File: src/rtl/argon_alu_seq.sv
// Handshaked Argon ALU: single-cycle ops with a registered result, plus an optional
// iterative shift-add multiplier compiled in with ARGON_ALU_MUL_EN.
module argon_alu_seq #(
  parameter int unsigned WIDTH = 16
) (
  input  logic             i_Clk,
  input  logic             i_Reset,
  input  logic             i_valid,
  output logic             o_ready,
  input  logic [4:0]       i_op,
  input  logic [WIDTH-1:0] i_a,
  input  logic [WIDTH-1:0] i_b,
  input  logic [7:0]       i_flags,
  output logic             o_valid,
  output logic [WIDTH-1:0] o_result,
  output logic [7:0]       o_flags
);

  localparam int unsigned SW = $clog2(WIDTH);

  localparam logic [4:0] ALU_ADD  = 5'd0;
  localparam logic [4:0] ALU_ADC  = 5'd1;
  localparam logic [4:0] ALU_SUB  = 5'd2;
  localparam logic [4:0] ALU_SBB  = 5'd3;
  localparam logic [4:0] ALU_CMP  = 5'd4;
  localparam logic [4:0] ALU_INC  = 5'd5;
  localparam logic [4:0] ALU_DEC  = 5'd6;
  localparam logic [4:0] ALU_NAND = 5'd7;
  localparam logic [4:0] ALU_AND  = 5'd8;
  localparam logic [4:0] ALU_OR   = 5'd9;
  localparam logic [4:0] ALU_NOR  = 5'd10;
  localparam logic [4:0] ALU_XOR  = 5'd11;
  localparam logic [4:0] ALU_LSH  = 5'd12;
  localparam logic [4:0] ALU_RSH  = 5'd13;
  localparam logic [4:0] ALU_ROL  = 5'd14;
  localparam logic [4:0] ALU_ROR  = 5'd15;

  localparam int unsigned F_CARRY   = 0;
  localparam int unsigned F_BORROW  = 1;
  localparam int unsigned F_ZERO    = 2;
  localparam int unsigned F_EQUAL   = 3;
  localparam int unsigned F_GREATER = 4;
  localparam int unsigned F_LESS    = 5;
  localparam int unsigned F_ERROR   = 6;

  logic             valid_q, valid_d;
  logic [WIDTH-1:0] result_q, result_d;
  logic [7:0]       flags_q, flags_d;

  logic [WIDTH-1:0]   alu_y;
  logic [7:0]         alu_f;
  logic               alu_zf;
  logic [WIDTH:0]     sum;
  logic [2*WIDTH-1:0] rot;
  logic [SW-1:0]      shamt;
  logic               unused_flags;

  assign shamt        = i_b[SW-1:0];
  assign unused_flags = ^i_flags[7:2];

  // Single-cycle datapath, evaluated on the live request inputs at accept
  always_comb begin
    alu_y  = '0;
    alu_f  = '0;
    alu_zf = 1'b1;
    sum    = '0;
    rot    = '0;
    unique case (i_op)
      ALU_ADD, ALU_ADC: begin
        sum = {1'b0, i_a} + {1'b0, i_b}
            + (WIDTH+1)'((i_op == ALU_ADC) & i_flags[F_CARRY]);
        alu_y          = sum[WIDTH-1:0];
        alu_f[F_CARRY] = sum[WIDTH];
      end
      ALU_SUB, ALU_SBB: begin
        sum = {1'b0, i_a} - {1'b0, i_b}
            - (WIDTH+1)'((i_op == ALU_SBB) & i_flags[F_BORROW]);
        alu_y           = sum[WIDTH-1:0];
        alu_f[F_BORROW] = sum[WIDTH];
      end
      ALU_CMP: begin
        alu_zf           = 1'b0;
        alu_f[F_EQUAL]   = (i_a == i_b);
        alu_f[F_GREATER] = (i_a > i_b);
        alu_f[F_LESS]    = (i_a < i_b);
      end
      ALU_INC:  alu_y = i_a + WIDTH'(1);
      ALU_DEC:  alu_y = i_a - WIDTH'(1);
      ALU_NAND: alu_y = ~(i_a & i_b);
      ALU_AND:  alu_y = i_a & i_b;
      ALU_OR:   alu_y = i_a | i_b;
      ALU_NOR:  alu_y = ~(i_a | i_b);
      ALU_XOR:  alu_y = i_a ^ i_b;
      ALU_LSH:  alu_y = i_a << shamt;
      ALU_RSH:  alu_y = i_a >> shamt;
      ALU_ROL: begin
        rot   = {i_a, i_a} << shamt;
        alu_y = rot[2*WIDTH-1:WIDTH];
      end
      ALU_ROR: begin
        rot   = {i_a, i_a} >> shamt;
        alu_y = rot[WIDTH-1:0];
      end
      default: begin
        alu_zf         = 1'b0;
        alu_f[F_ERROR] = 1'b1;
      end
    endcase
    if (alu_zf) alu_f[F_ZERO] = (alu_y == '0);
  end

`ifdef ARGON_ALU_MUL_EN
  localparam int unsigned CW = SW + 1;

  typedef enum logic {S_IDLE, S_BUSY} state_t;

  state_t             state_q, state_d;
  logic [2*WIDTH-1:0] mcand_q, mcand_d;
  logic [2*WIDTH-1:0] acc_q, acc_d;
  logic [2*WIDTH-1:0] acc_step;
  logic [WIDTH-1:0]   mplier_q, mplier_d;
  logic [CW-1:0]      count_q, count_d;
  logic               mulh_q, mulh_d;
  logic [WIDTH-1:0]   mul_y;

  always_ff @(posedge i_Clk) begin
    if (i_Reset) begin
      state_q  <= S_IDLE;
      mcand_q  <= '0;
      acc_q    <= '0;
      mplier_q <= '0;
      count_q  <= '0;
      mulh_q   <= 1'b0;
    end else begin
      state_q  <= state_d;
      mcand_q  <= mcand_d;
      acc_q    <= acc_d;
      mplier_q <= mplier_d;
      count_q  <= count_d;
      mulh_q   <= mulh_d;
    end
  end

  // Next state: single-cycle ops retire from IDLE; MUL/MULH iterate one bit per cycle in BUSY
  always_comb begin
    state_d  = state_q;
    mcand_d  = mcand_q;
    acc_d    = acc_q;
    mplier_d = mplier_q;
    count_d  = count_q;
    mulh_d   = mulh_q;
    valid_d  = 1'b0;
    result_d = result_q;
    flags_d  = flags_q;
    acc_step = '0;
    mul_y    = '0;
    unique case (state_q)
      S_IDLE: begin
        if (i_valid) begin
          if (i_op == 5'd16 || i_op == 5'd17) begin
            mcand_d  = {WIDTH'(0), i_a};
            mplier_d = i_b;
            acc_d    = '0;
            count_d  = CW'(WIDTH);
            mulh_d   = i_op[0];
            state_d  = S_BUSY;
          end else begin
            valid_d  = 1'b1;
            result_d = alu_y;
            flags_d  = alu_f;
          end
        end
      end
      S_BUSY: begin
        acc_step = acc_q + (mplier_q[0] ? mcand_q : '0);
        acc_d    = acc_step;
        mcand_d  = mcand_q << 1;
        mplier_d = mplier_q >> 1;
        count_d  = count_q - CW'(1);
        if (count_q == CW'(1)) begin
          mul_y            = mulh_q ? acc_step[2*WIDTH-1:WIDTH] : acc_step[WIDTH-1:0];
          state_d          = S_IDLE;
          valid_d          = 1'b1;
          result_d         = mul_y;
          flags_d          = '0;
          flags_d[F_CARRY] = (acc_step[2*WIDTH-1:WIDTH] != '0);
          flags_d[F_ZERO]  = (mul_y == '0);
        end
      end
      default: state_d = S_IDLE;
    endcase
  end

  assign o_ready = (state_q == S_IDLE);
`else
  always_comb begin
    valid_d  = i_valid;
    result_d = i_valid ? alu_y : result_q;
    flags_d  = i_valid ? alu_f : flags_q;
  end

  assign o_ready = 1'b1;
`endif

  always_ff @(posedge i_Clk) begin
    if (i_Reset) begin
      valid_q  <= 1'b0;
      result_q <= '0;
      flags_q  <= '0;
    end else begin
      valid_q  <= valid_d;
      result_q <= result_d;
      flags_q  <= flags_d;
    end
  end

  assign o_valid  = valid_q;
  assign o_result = result_q;
  assign o_flags  = flags_q;

endmodule

File: config.mk
export PLATFORM = asap7
export DESIGN_NAME = argon_alu_seq
export DESIGN_NICKNAME = d
export VERILOG_FILES = /design/src/rtl/argon_alu_seq.sv
export SDC_FILE = /design/constraint.sdc
export NUM_CORES = 1
export LEC_CHECK = 0
export BUFFER_PORTS_ARGS = -buffer_cell BUFx4_ASAP7_75t_R
export CORE_ASPECT_RATIO = 1.4
export CORE_MARGIN = 1.5
export CORE_UTILIZATION = 55
export CORNER = WC
export CTS_CLUSTER_SIZE = 20
export DETAILED_ROUTE_END_ITERATION = 16
export GPL_TIMING_DRIVEN = 0
export PLACE_DENSITY = 0.84
export SLEW_MARGIN = 25
export SYNTH_ARGS = -nofsm -noshare
export SYNTH_HDL_FRONTEND = slang
export SYNTH_SLANG_ARGS = --single-unit
File: constraint.sdc
# times in ps, capacitances in fF
create_clock -name i_Clk -period 970 [get_ports i_Clk]
set_input_delay 48.5 -clock i_Clk [delete_from_list [all_inputs] [get_ports i_Clk]]
set_output_delay 48.5 -clock i_Clk [all_outputs]
set_load 1 [all_outputs]
# Word level (Yosys, flattened, before mapping)
# Index checks and enable logic that the tools add are counted.
# op_classes
n_addsub	6
mul	0
n_div	0
order_cmp	2
n_eq_ne	16
n_shift	4
muxes	7
bitwise_logic	7
n_reduce_logical	6
# ops
operator	count
16-bit case mux with 13 select lines	1
5-bit by 4-bit == test with 1-bit output (second input constant)	8
16-bit inverter	2
32-bit by 4-bit left shift with 32-bit output	1
32-bit by 4-bit >> shifter with 16-bit output	1
5-bit by 3-bit == test with 1-bit output (second input constant)	4
16-bit by 16-bit adder with 17-bit output	1
17-bit by 1-bit adder with 17-bit output	1
16-bit by 16-bit subtractor with 17-bit output	1
17-bit by 1-bit subtractor with 17-bit output	1
16-bit by 1-bit adder with 16-bit output (second input constant)	1
16-bit AND	1
16-bit == test	1
16-bit > comparator	1
16-bit zero test	1
16-bit less-than comparator	1
16-bit OR	1
16-bit OR reduction	1
16-bit by 4-bit left shift with 16-bit output	1
16-bit by 4-bit >> shifter with 16-bit output	1
16-bit by 1-bit subtractor with 16-bit output (second input constant)	1
16-bit XOR	1
15-bit OR reduction	1
5-bit by 2-bit == test with 1-bit output (second input constant)	2
6 further kinds	12
# totals
regBits	24
latchBits	0
ram_bits	0
rom_bits	0
input_bits	48
mem_count	0

# Depth between registers and ports, before layout
# Gate-level depths: netlist of the first run.
# depth
depth_word	6
mapped_depth	18
depth_no_buf	16

# Worst setup path after synthesis of the first run
# No wires, ideal clock.
# synth_path
kind	input to register
from	in i_op[1]
to	reg result_q[14], in the netlist o_result[14]
setup_time_ps	27.6
arrival_time_ps	803.9
required_ps	942.4
setup_slack_ps	138.6
stages	18
n_path_buf	3
cell_sequence	BUFx6f > INVx2 > BUFx2 > OR3x1 > OR4x1 > FAx1 > FAx1 > INVx1 > MAJx2 > AO22x1 > OA211x2 > OA21x2 > OA31x2 > XNOR2x2 > OA221x2 > NAND2x1 > OA211x2 > BUFx2
# synth_between
elab_chain_cells	4
elab_cells_between_ends	22
classes_between	2 x add/sub; 14 x eq/ne; 1 x mux; 2 x bitwise; 3 x reduce/logical
# synth_rtl
item	line_no	source
from (decl)	10	input logic [4:0] i_op,
5-bit by 2-bit == test with 1-bit output or 5-bit by 1-bit == test with 1-bit output (tied branches)	68, 77, 71	
1-bit AND, on equally long branches	77, 71	
17-bit by 1-bit subtractor with 17-bit output or 17-bit by 1-bit adder with 17-bit output (tied branches)	77, 71	
16-bit case mux with 13 select lines (*)	68	unique case (i_op)
to (signal assigned)	212	result_q <= result_d;
to (decl)	47	logic [WIDTH-1:0] result_q, result_d;
# Every way passes the cells marked *; elsewhere a longest branch is shown, timed or not.
# A chain may end at the register's enable or synchronous reset.

# Worst setup path in the final report of the first run
# layout_path
from	in i_op[4]
to	reg flags_q[2], in the netlist o_flags[2]
# layout_between
elab_chain_cells	6
elab_cells_between_ends	26
classes_between	2 x add/sub; 14 x eq/ne; 3 x mux; 2 x bitwise; 5 x reduce/logical
# layout_rtl
item	line_no	source
5-bit by 2-bit == test with 1-bit output or 5-bit by 1-bit == test with 1-bit output (tied branches)	68, 77, 71	
1-bit AND, on equally long branches	77, 71	
17-bit by 1-bit subtractor with 17-bit output or 17-bit by 1-bit adder with 17-bit output (tied branches)	77, 71	
16-bit case mux with 13 select lines	68	
16-bit zero test	109	if (alu_zf) alu_f[F_ZERO] = (alu_y == '0);
1-bit two-way mux (*)	109	
to (signal assigned)	213	flags_q <= flags_d;
to (decl)	48	logic [7:0] flags_q, flags_d;
# Marks and branches as above.

==> results of run 1 <==
[cell usage in the layout, fill, tap and decap left out, drive strengths merged, types with 21 or more instances in the layout]
cell type and count:
AND2 49, AO21 81, NAND2 91, INV 79, NOR2 24, BUF 158
DFFHQN 24, OR3 50, AND3 33, OA21 55, AND4 21, MAJ 34
XNOR2 54, OR4 23, OA211 85
[final timing paths]
path	endpoint	cells past startpoint	slack (ps)	start
worst max register to register	o_result[15]	3	775	o_result[15]
worst max-delay path	o_flags[2]	18	126	i_op[4]
worst min register to register	o_result[10]	1	91	o_result[10]
worst min-delay path	o_flags[4]	2	6	i_Reset
[state kept, by name, indices dropped and copies added (netlist names)]
name      flops
o_result     16
o_flags       7
o_valid       1
[power groups by stage]
stage / clock (mW) / sequential (mW) / combinational, mW
6_report: 0.0104 / 0.0253 / 0.114
5_1_grt: 0.0111 / 0.0254 / 0.117
4_1_cts: 0.0105 / 0.0253 / 0.112
3_5_place_dp: 0 / 0.0262 / 0.112
3_3_place_gp: 0 / 0.0261 / 0.111
2_1_floorplan: 0 / 0.0261 / 0.0929
[logic make-up after synthesis]
logic type	synth area share (%)
AO/OA/AOI/OAI	40.6
XOR/XNOR	9.85
adder cells (fa/ha/maj)	4.73
buffers and inverters	11.1
flip-flops	6.03
other	0.0754
AND/OR/NAND/NOR	27.5
[critical path: stages]
cell and delay (ps):
BUFx4 43, BUFx2 59, NOR3x2 45, AND2x2 69, AND3x1 57, FAx1 40
INVx1 29, FAx1 81, NOR2x1 26, AO21x1 41, AO32x1 51, AOI21x1 22
OA221x2 40, OA211x2 46, AND4x1 44, AND5x1 61, AND5x1 63, AO21x2 33
[area by class of cell]
class | instances | area share [%]
buffer | 112 | 7.49
multi-input combinational | 833 | 77.2
tap | 126 | 2.95
sequential | 24 | 5.63
timing repair buffer | 43 | 3.53
clock buffer | 3 | 0.246
tie | 2 | 0.0703
inverter | 79 | 2.91
[metal layers]
| layer | wire length [um] | track usage, % |
|---|---|---|
| M6 | 6 | 0 |
| M2 | 976 | 26.6 |
| M3 | 1910 | 31.0 |
| M5 | 266 | 5.73 |
| M7 | 0 | 0 |
| M4 | 539 | 3.11 |
==> flow_metrics.py, run 1 <==
metrics = {
    "timing": {
        "rsz0062_at_grt": "false",
        "fmax_ghz": 1.18,
        "period_share_pct": 87.0,
        "final-max-slew-violation-count": 0,
        "fin_ws_ps": 126,
        "tns_ps": 0,
        "slew_headroom_pct": 41.2,
        "finalCriticalPeriod_ps": 844,
        "hold_ws_ps": 5.63,
        "worstMarginPinSlew_ps": 188,
        "finClkSkew_ps": 0,
        "final-setup-viol-count": 0,
        "finalHoldViolations": 0,
    },
    "die": {
        "die_h_um": 20.2,
        "initial_core_util_pct": 55.6,
        "design.portCount": 74,
        "die_area_um2": 308,
        "fp.dieW_um": 15.3,
        "core_area_um2": 209,
        "rows": 63,
    },
    "pwr": {
        "p_switching_uw": 65.9,
        "p_leak_nw": 1410,
        "p_sw_share_pct": 43.9,
        "combPwrFrac_pct": 76.2,
        "ir_drop_mv": 0.485,
        "power.total_uw": 150,
        "p_int_uw": 82.6,
        "p_per_area_nw_per_um2": 1210,
        "clockPowerShare_pct": 6.9,
        "power_frac_seq_pct": 16.9,
    },
    "finish": {
        "fin_nets": 1151,
        "multi_input_area_um2": 96.0,
        "layout-drive-gt1-share_pct": 45.0,
        "seqCellArea_um2": 7.00,
        "final_cells": 1222,
        "fillers": 1145,
        "final_area_um2": 124,
        "area_delta_synth_final_pct": 7.21,
        "utilization_pct": 59.7,
        "n_antenna_cell": 0,
    },
    "clocking": {
        "cts-resized-gates": 0,
        "htree_levels": 1,
        "cts.sinks": 24,
        "cts_tree": "done",
        "cts_buffers": 3,
        "worst_skew_pair.late_latency_ps": 75,
        "clk_pin_slew_ps": 34,
        "cts_setup_buffers": 0,
        "clockRootBuffer": "BUFx4",
        "cts.path.max_buffers": 2,
        "postCtsHoldBufs": 0,
    },
    "drt": {
        "vias_per_cell": 9.18,
        "wl_per_cell_um": 3.02,
        "drc": 0,
        "ant_nets": 0,
        "wirelength_um": 3690,
        "drtIter0Drc": 329,
        "via_count": 11222,
        "drt_first_pass_iters": 4,
    },
    "logic_synthesis": {
        "syn_nets": 1103,
        "synthTopCellsByArea": "OA211x2 8.5%, NAND2x1 6.9%, AO21x1 6.0%",
        "ys_seq_elements": 24,
        "synth-main-ff-cell": "DFFHQNx1",
        "syn-cell-area_um2": 116,
        "netlist_instances": 1050,
        "synth_top_area_share_pct": 8.55,
        "synth.most_common_cell": "NAND2x1",
        "synth_largest_area_cell": "OA211x2",
        "synthTopCellsByCount": "91 x NAND2x1, 85 x OA211x2, 80 x AO21x1, 77 x BUFx2, 72 x INVx1",
        "async_flop_share_pct": 0,
        "ys_seq_area_share_pct": 6.03,
        "ys_warn_count": 1,
        "synth_cell_type_count": 53,
        "synth_area_per_cell_um2": 0.110,
    },
    "outcome": {
        "outcome": "finished clean",
    },
    "critical_path": {
        "critPathMaxFanout": 10,
        "cp-start-kind": "primary input",
        "endpoint_kind": "flip-flop",
        "cp.arrival_ps": 901,
        "worstPathRequired_ps": 1027,
        "worstSetupPathType": "primary input to flip-flop",
    },
    "flow_run": {
        "cap_violations": 0,
    },
    "place": {
        "place_ws_ps": 50.6,
        "io_buffers": 43,
        "gp_congestion": 0.729,
        "placed_cell_area_um2": 124,
        "dp.cells": 1219,
        "hpwl_um": 3030,
    },
    "global_route": {
        "grt_pass1_vias": 9719,
        "grt_pass1_wl_um": 5360,
        "track_usage_pct": 13.8,
        "grt_max_degree": 13,
        "grt_overflow": 0,
    },
    "min_path": {
        "hold_path.class": "primary input to flip-flop",
    },
}
Note: power is estimated with default switching activity, not from simulation.
==> run 2: changes to the inputs <==
- CORE_ASPECT_RATIO: 1.4 -> default
==> flow_metrics.py, run 2 (synthesis gave the netlist of run 1 again) <==
metrics = {
    "timing": {
        "finClkSkew_ps": 0,
        "worstMarginPinSlew_ps": 186,
        "final-setup-viol-count": 0,
        "tns_ps": 0,
        "finalCriticalPeriod_ps": 839,
        "fin_ws_ps": 131,
        "rsz0062_at_grt": "false",
        "hold_ws_ps": 4.75,
        "slew_headroom_pct": 42.0,
        "fmax_ghz": 1.19,
        "final-max-slew-violation-count": 0,
        "period_share_pct": 86.5,
        "finalHoldViolations": 0,
    },
    "finish": {
        "final_common_cell": "NAND2x1",
        "fin_nets": 1151,
        "n_antenna_cell": 0,
        "layout_common_cells": "91 x NAND2x1, 85 x OA211x2, 80 x AO21x1",
        "layout-drive-gt1-share_pct": 45.0,
        "area_delta_synth_final_pct": 6.81,
        "fillers": 1142,
        "largest_register_ffs": 16,
    },
    "place": {
        "gp_congestion": 0.685,
        "place_ws_ps": 57.1,
        "io_buffers": 43,
        "hpwl_um": 2950,
    },
    "clocking": {
        "cts_tree": "done",
        "worst_skew_pair.late_latency_ps": 76,
        "clk_pin_slew_ps": 37,
        "cts.path.max_buffers": 2,
        "cts.sinks": 24,
        "cts_buffers": 3,
        "clockRootBuffer": "BUFx4",
        "cts_setup_buffers": 0,
        "htree_levels": 1,
        "postCtsHoldBufs": 0,
        "cts-resized-gates": 0,
    },
    "critical_path": {
        "worstPathRequired_ps": 1029,
        "max_stage_delay_ps": 82,
        "slowest_stage": "FAx1",
        "r2r_setup_slack_ps": 773,
        "endpoint_kind": "flip-flop",
        "cp-start-kind": "primary input",
        "critPathMaxFanout": 10,
        "cp.arrival_ps": 898,
        "crit_chain": "BUFx4 > BUFx2 > NOR3x2 > AND2x2 > AND3x1 > FAx1 > INVx1 > FAx1 > NOR2x1 > AO21x1 > AO32x1 > AOI21x1 > OA221x2 > OA211x2 > AND4x1 > AND5x1 > AND5x1 > AO21x2",
        "worstSetupPathType": "primary input to flip-flop",
    },
    "global_route": {
        "grt_pass1_vias": 9623,
        "grt_max_degree": 14,
        "grt_pass1_wl_um": 5290,
        "track_usage_pct": 13.6,
        "grt_overflow": 0,
    },
    "drt": {
        "via_count": 11446,
        "drt_first_pass_iters": 5,
        "drc": 0,
        "wl_per_cell_um": 3.05,
        "ant_nets": 0,
        "drtIter0Drc": 406,
        "vias_per_cell": 9.51,
        "wirelength_um": 3670,
    },
    "die": {
        "fp.dieW_um": 17.5,
        "die_h_um": 17.5,
        "rows": 53,
        "die_area_um2": 307,
        "initial_core_util_pct": 56.0,
        "core_area_um2": 207,
        "design.portCount": 74,
    },
    "min_path": {
        "hold_path.class": "primary input to flip-flop",
    },
    "outcome": {
        "outcome": "finished clean",
    },
    "flow_run": {
        "cap_violations": 0,
    },
    "pwr": {
        "p_per_area_nw_per_um2": 1230,
        "p_leak_nw": 1410,
        "ir_drop_mv": 0.657,
    },
}
## run 2: cell count changes in the layout (fill, tap and decap cells not counted), sizes merged
cell,change
BUF,+1
## run 2: routing by layer
metal,vias up,GRT usage [%],wire [um]
M7,-,0,0
M3,1339,27.8,1740
M2,5940,30.2,1110
M4,186,4.85,656
M6,0,0,16
M5,21,3.14,146
M1,3960,-,-
## run 2: worst paths after layout
kind | from | endpoint | cells past startpoint
setup / recovery | i_op[4] | o_flags[2] | 18
hold reg to reg | o_result[10] | o_result[10] | 1
hold / removal | i_Reset | o_flags[4] | 2
setup reg to reg | o_result[15] | o_result[15] | 3
## run 2: final cells by class
cell class	instances	area [um^2]	share of cell area (%)
Tap cell	106	3.09	2.49
Buffer	112	9.32	7.52
Timing Repair Buffer	43	4.39	3.54
Clock buffer	4	0.423	0.341
Inverter	79	3.62	2.92
Tie cell	2	0.0875	0.0706
Multi-Input combinational cell	833	96.0	77.5
Sequential cell	24	7.00	5.65
## run 2: report_power, final
group | total (mW) | switching [mW] | leakage, nW | internal (mW)
registers | 0.0252 | 0.000507 | 66.2 | 0.0247
logic | 0.114 | 0.0594 | 1340 | 0.0535
clock network | 0.0126 | 0.00670 | 6.84 | 0.00585
## run 2: critical path, delay by kind of cell
family	cells	cell delay [ps]
and+or+nand+nor	7	357
AOI/OAI and AO/OA	6	234
buffers and inverters	3	132
adders and majority gates	2	121
## run 2: per-stage QoR
stage / instances / instance area, um^2 / power [mW] / util (%)
5_1_grt: 1203 / 124 / 0.155 / 59.8
3_5_place_dp: 1199 / 123 / 0.138 / 59.6
4_1_cts: 1203 / 124 / 0.150 / 59.8
3_3_place_gp: 1199 / 123 / 0.137 / 59.6
6_report: 1203 / 124 / 0.152 / 59.8
2_1_floorplan: 1050 / 116 / 0.119 / -
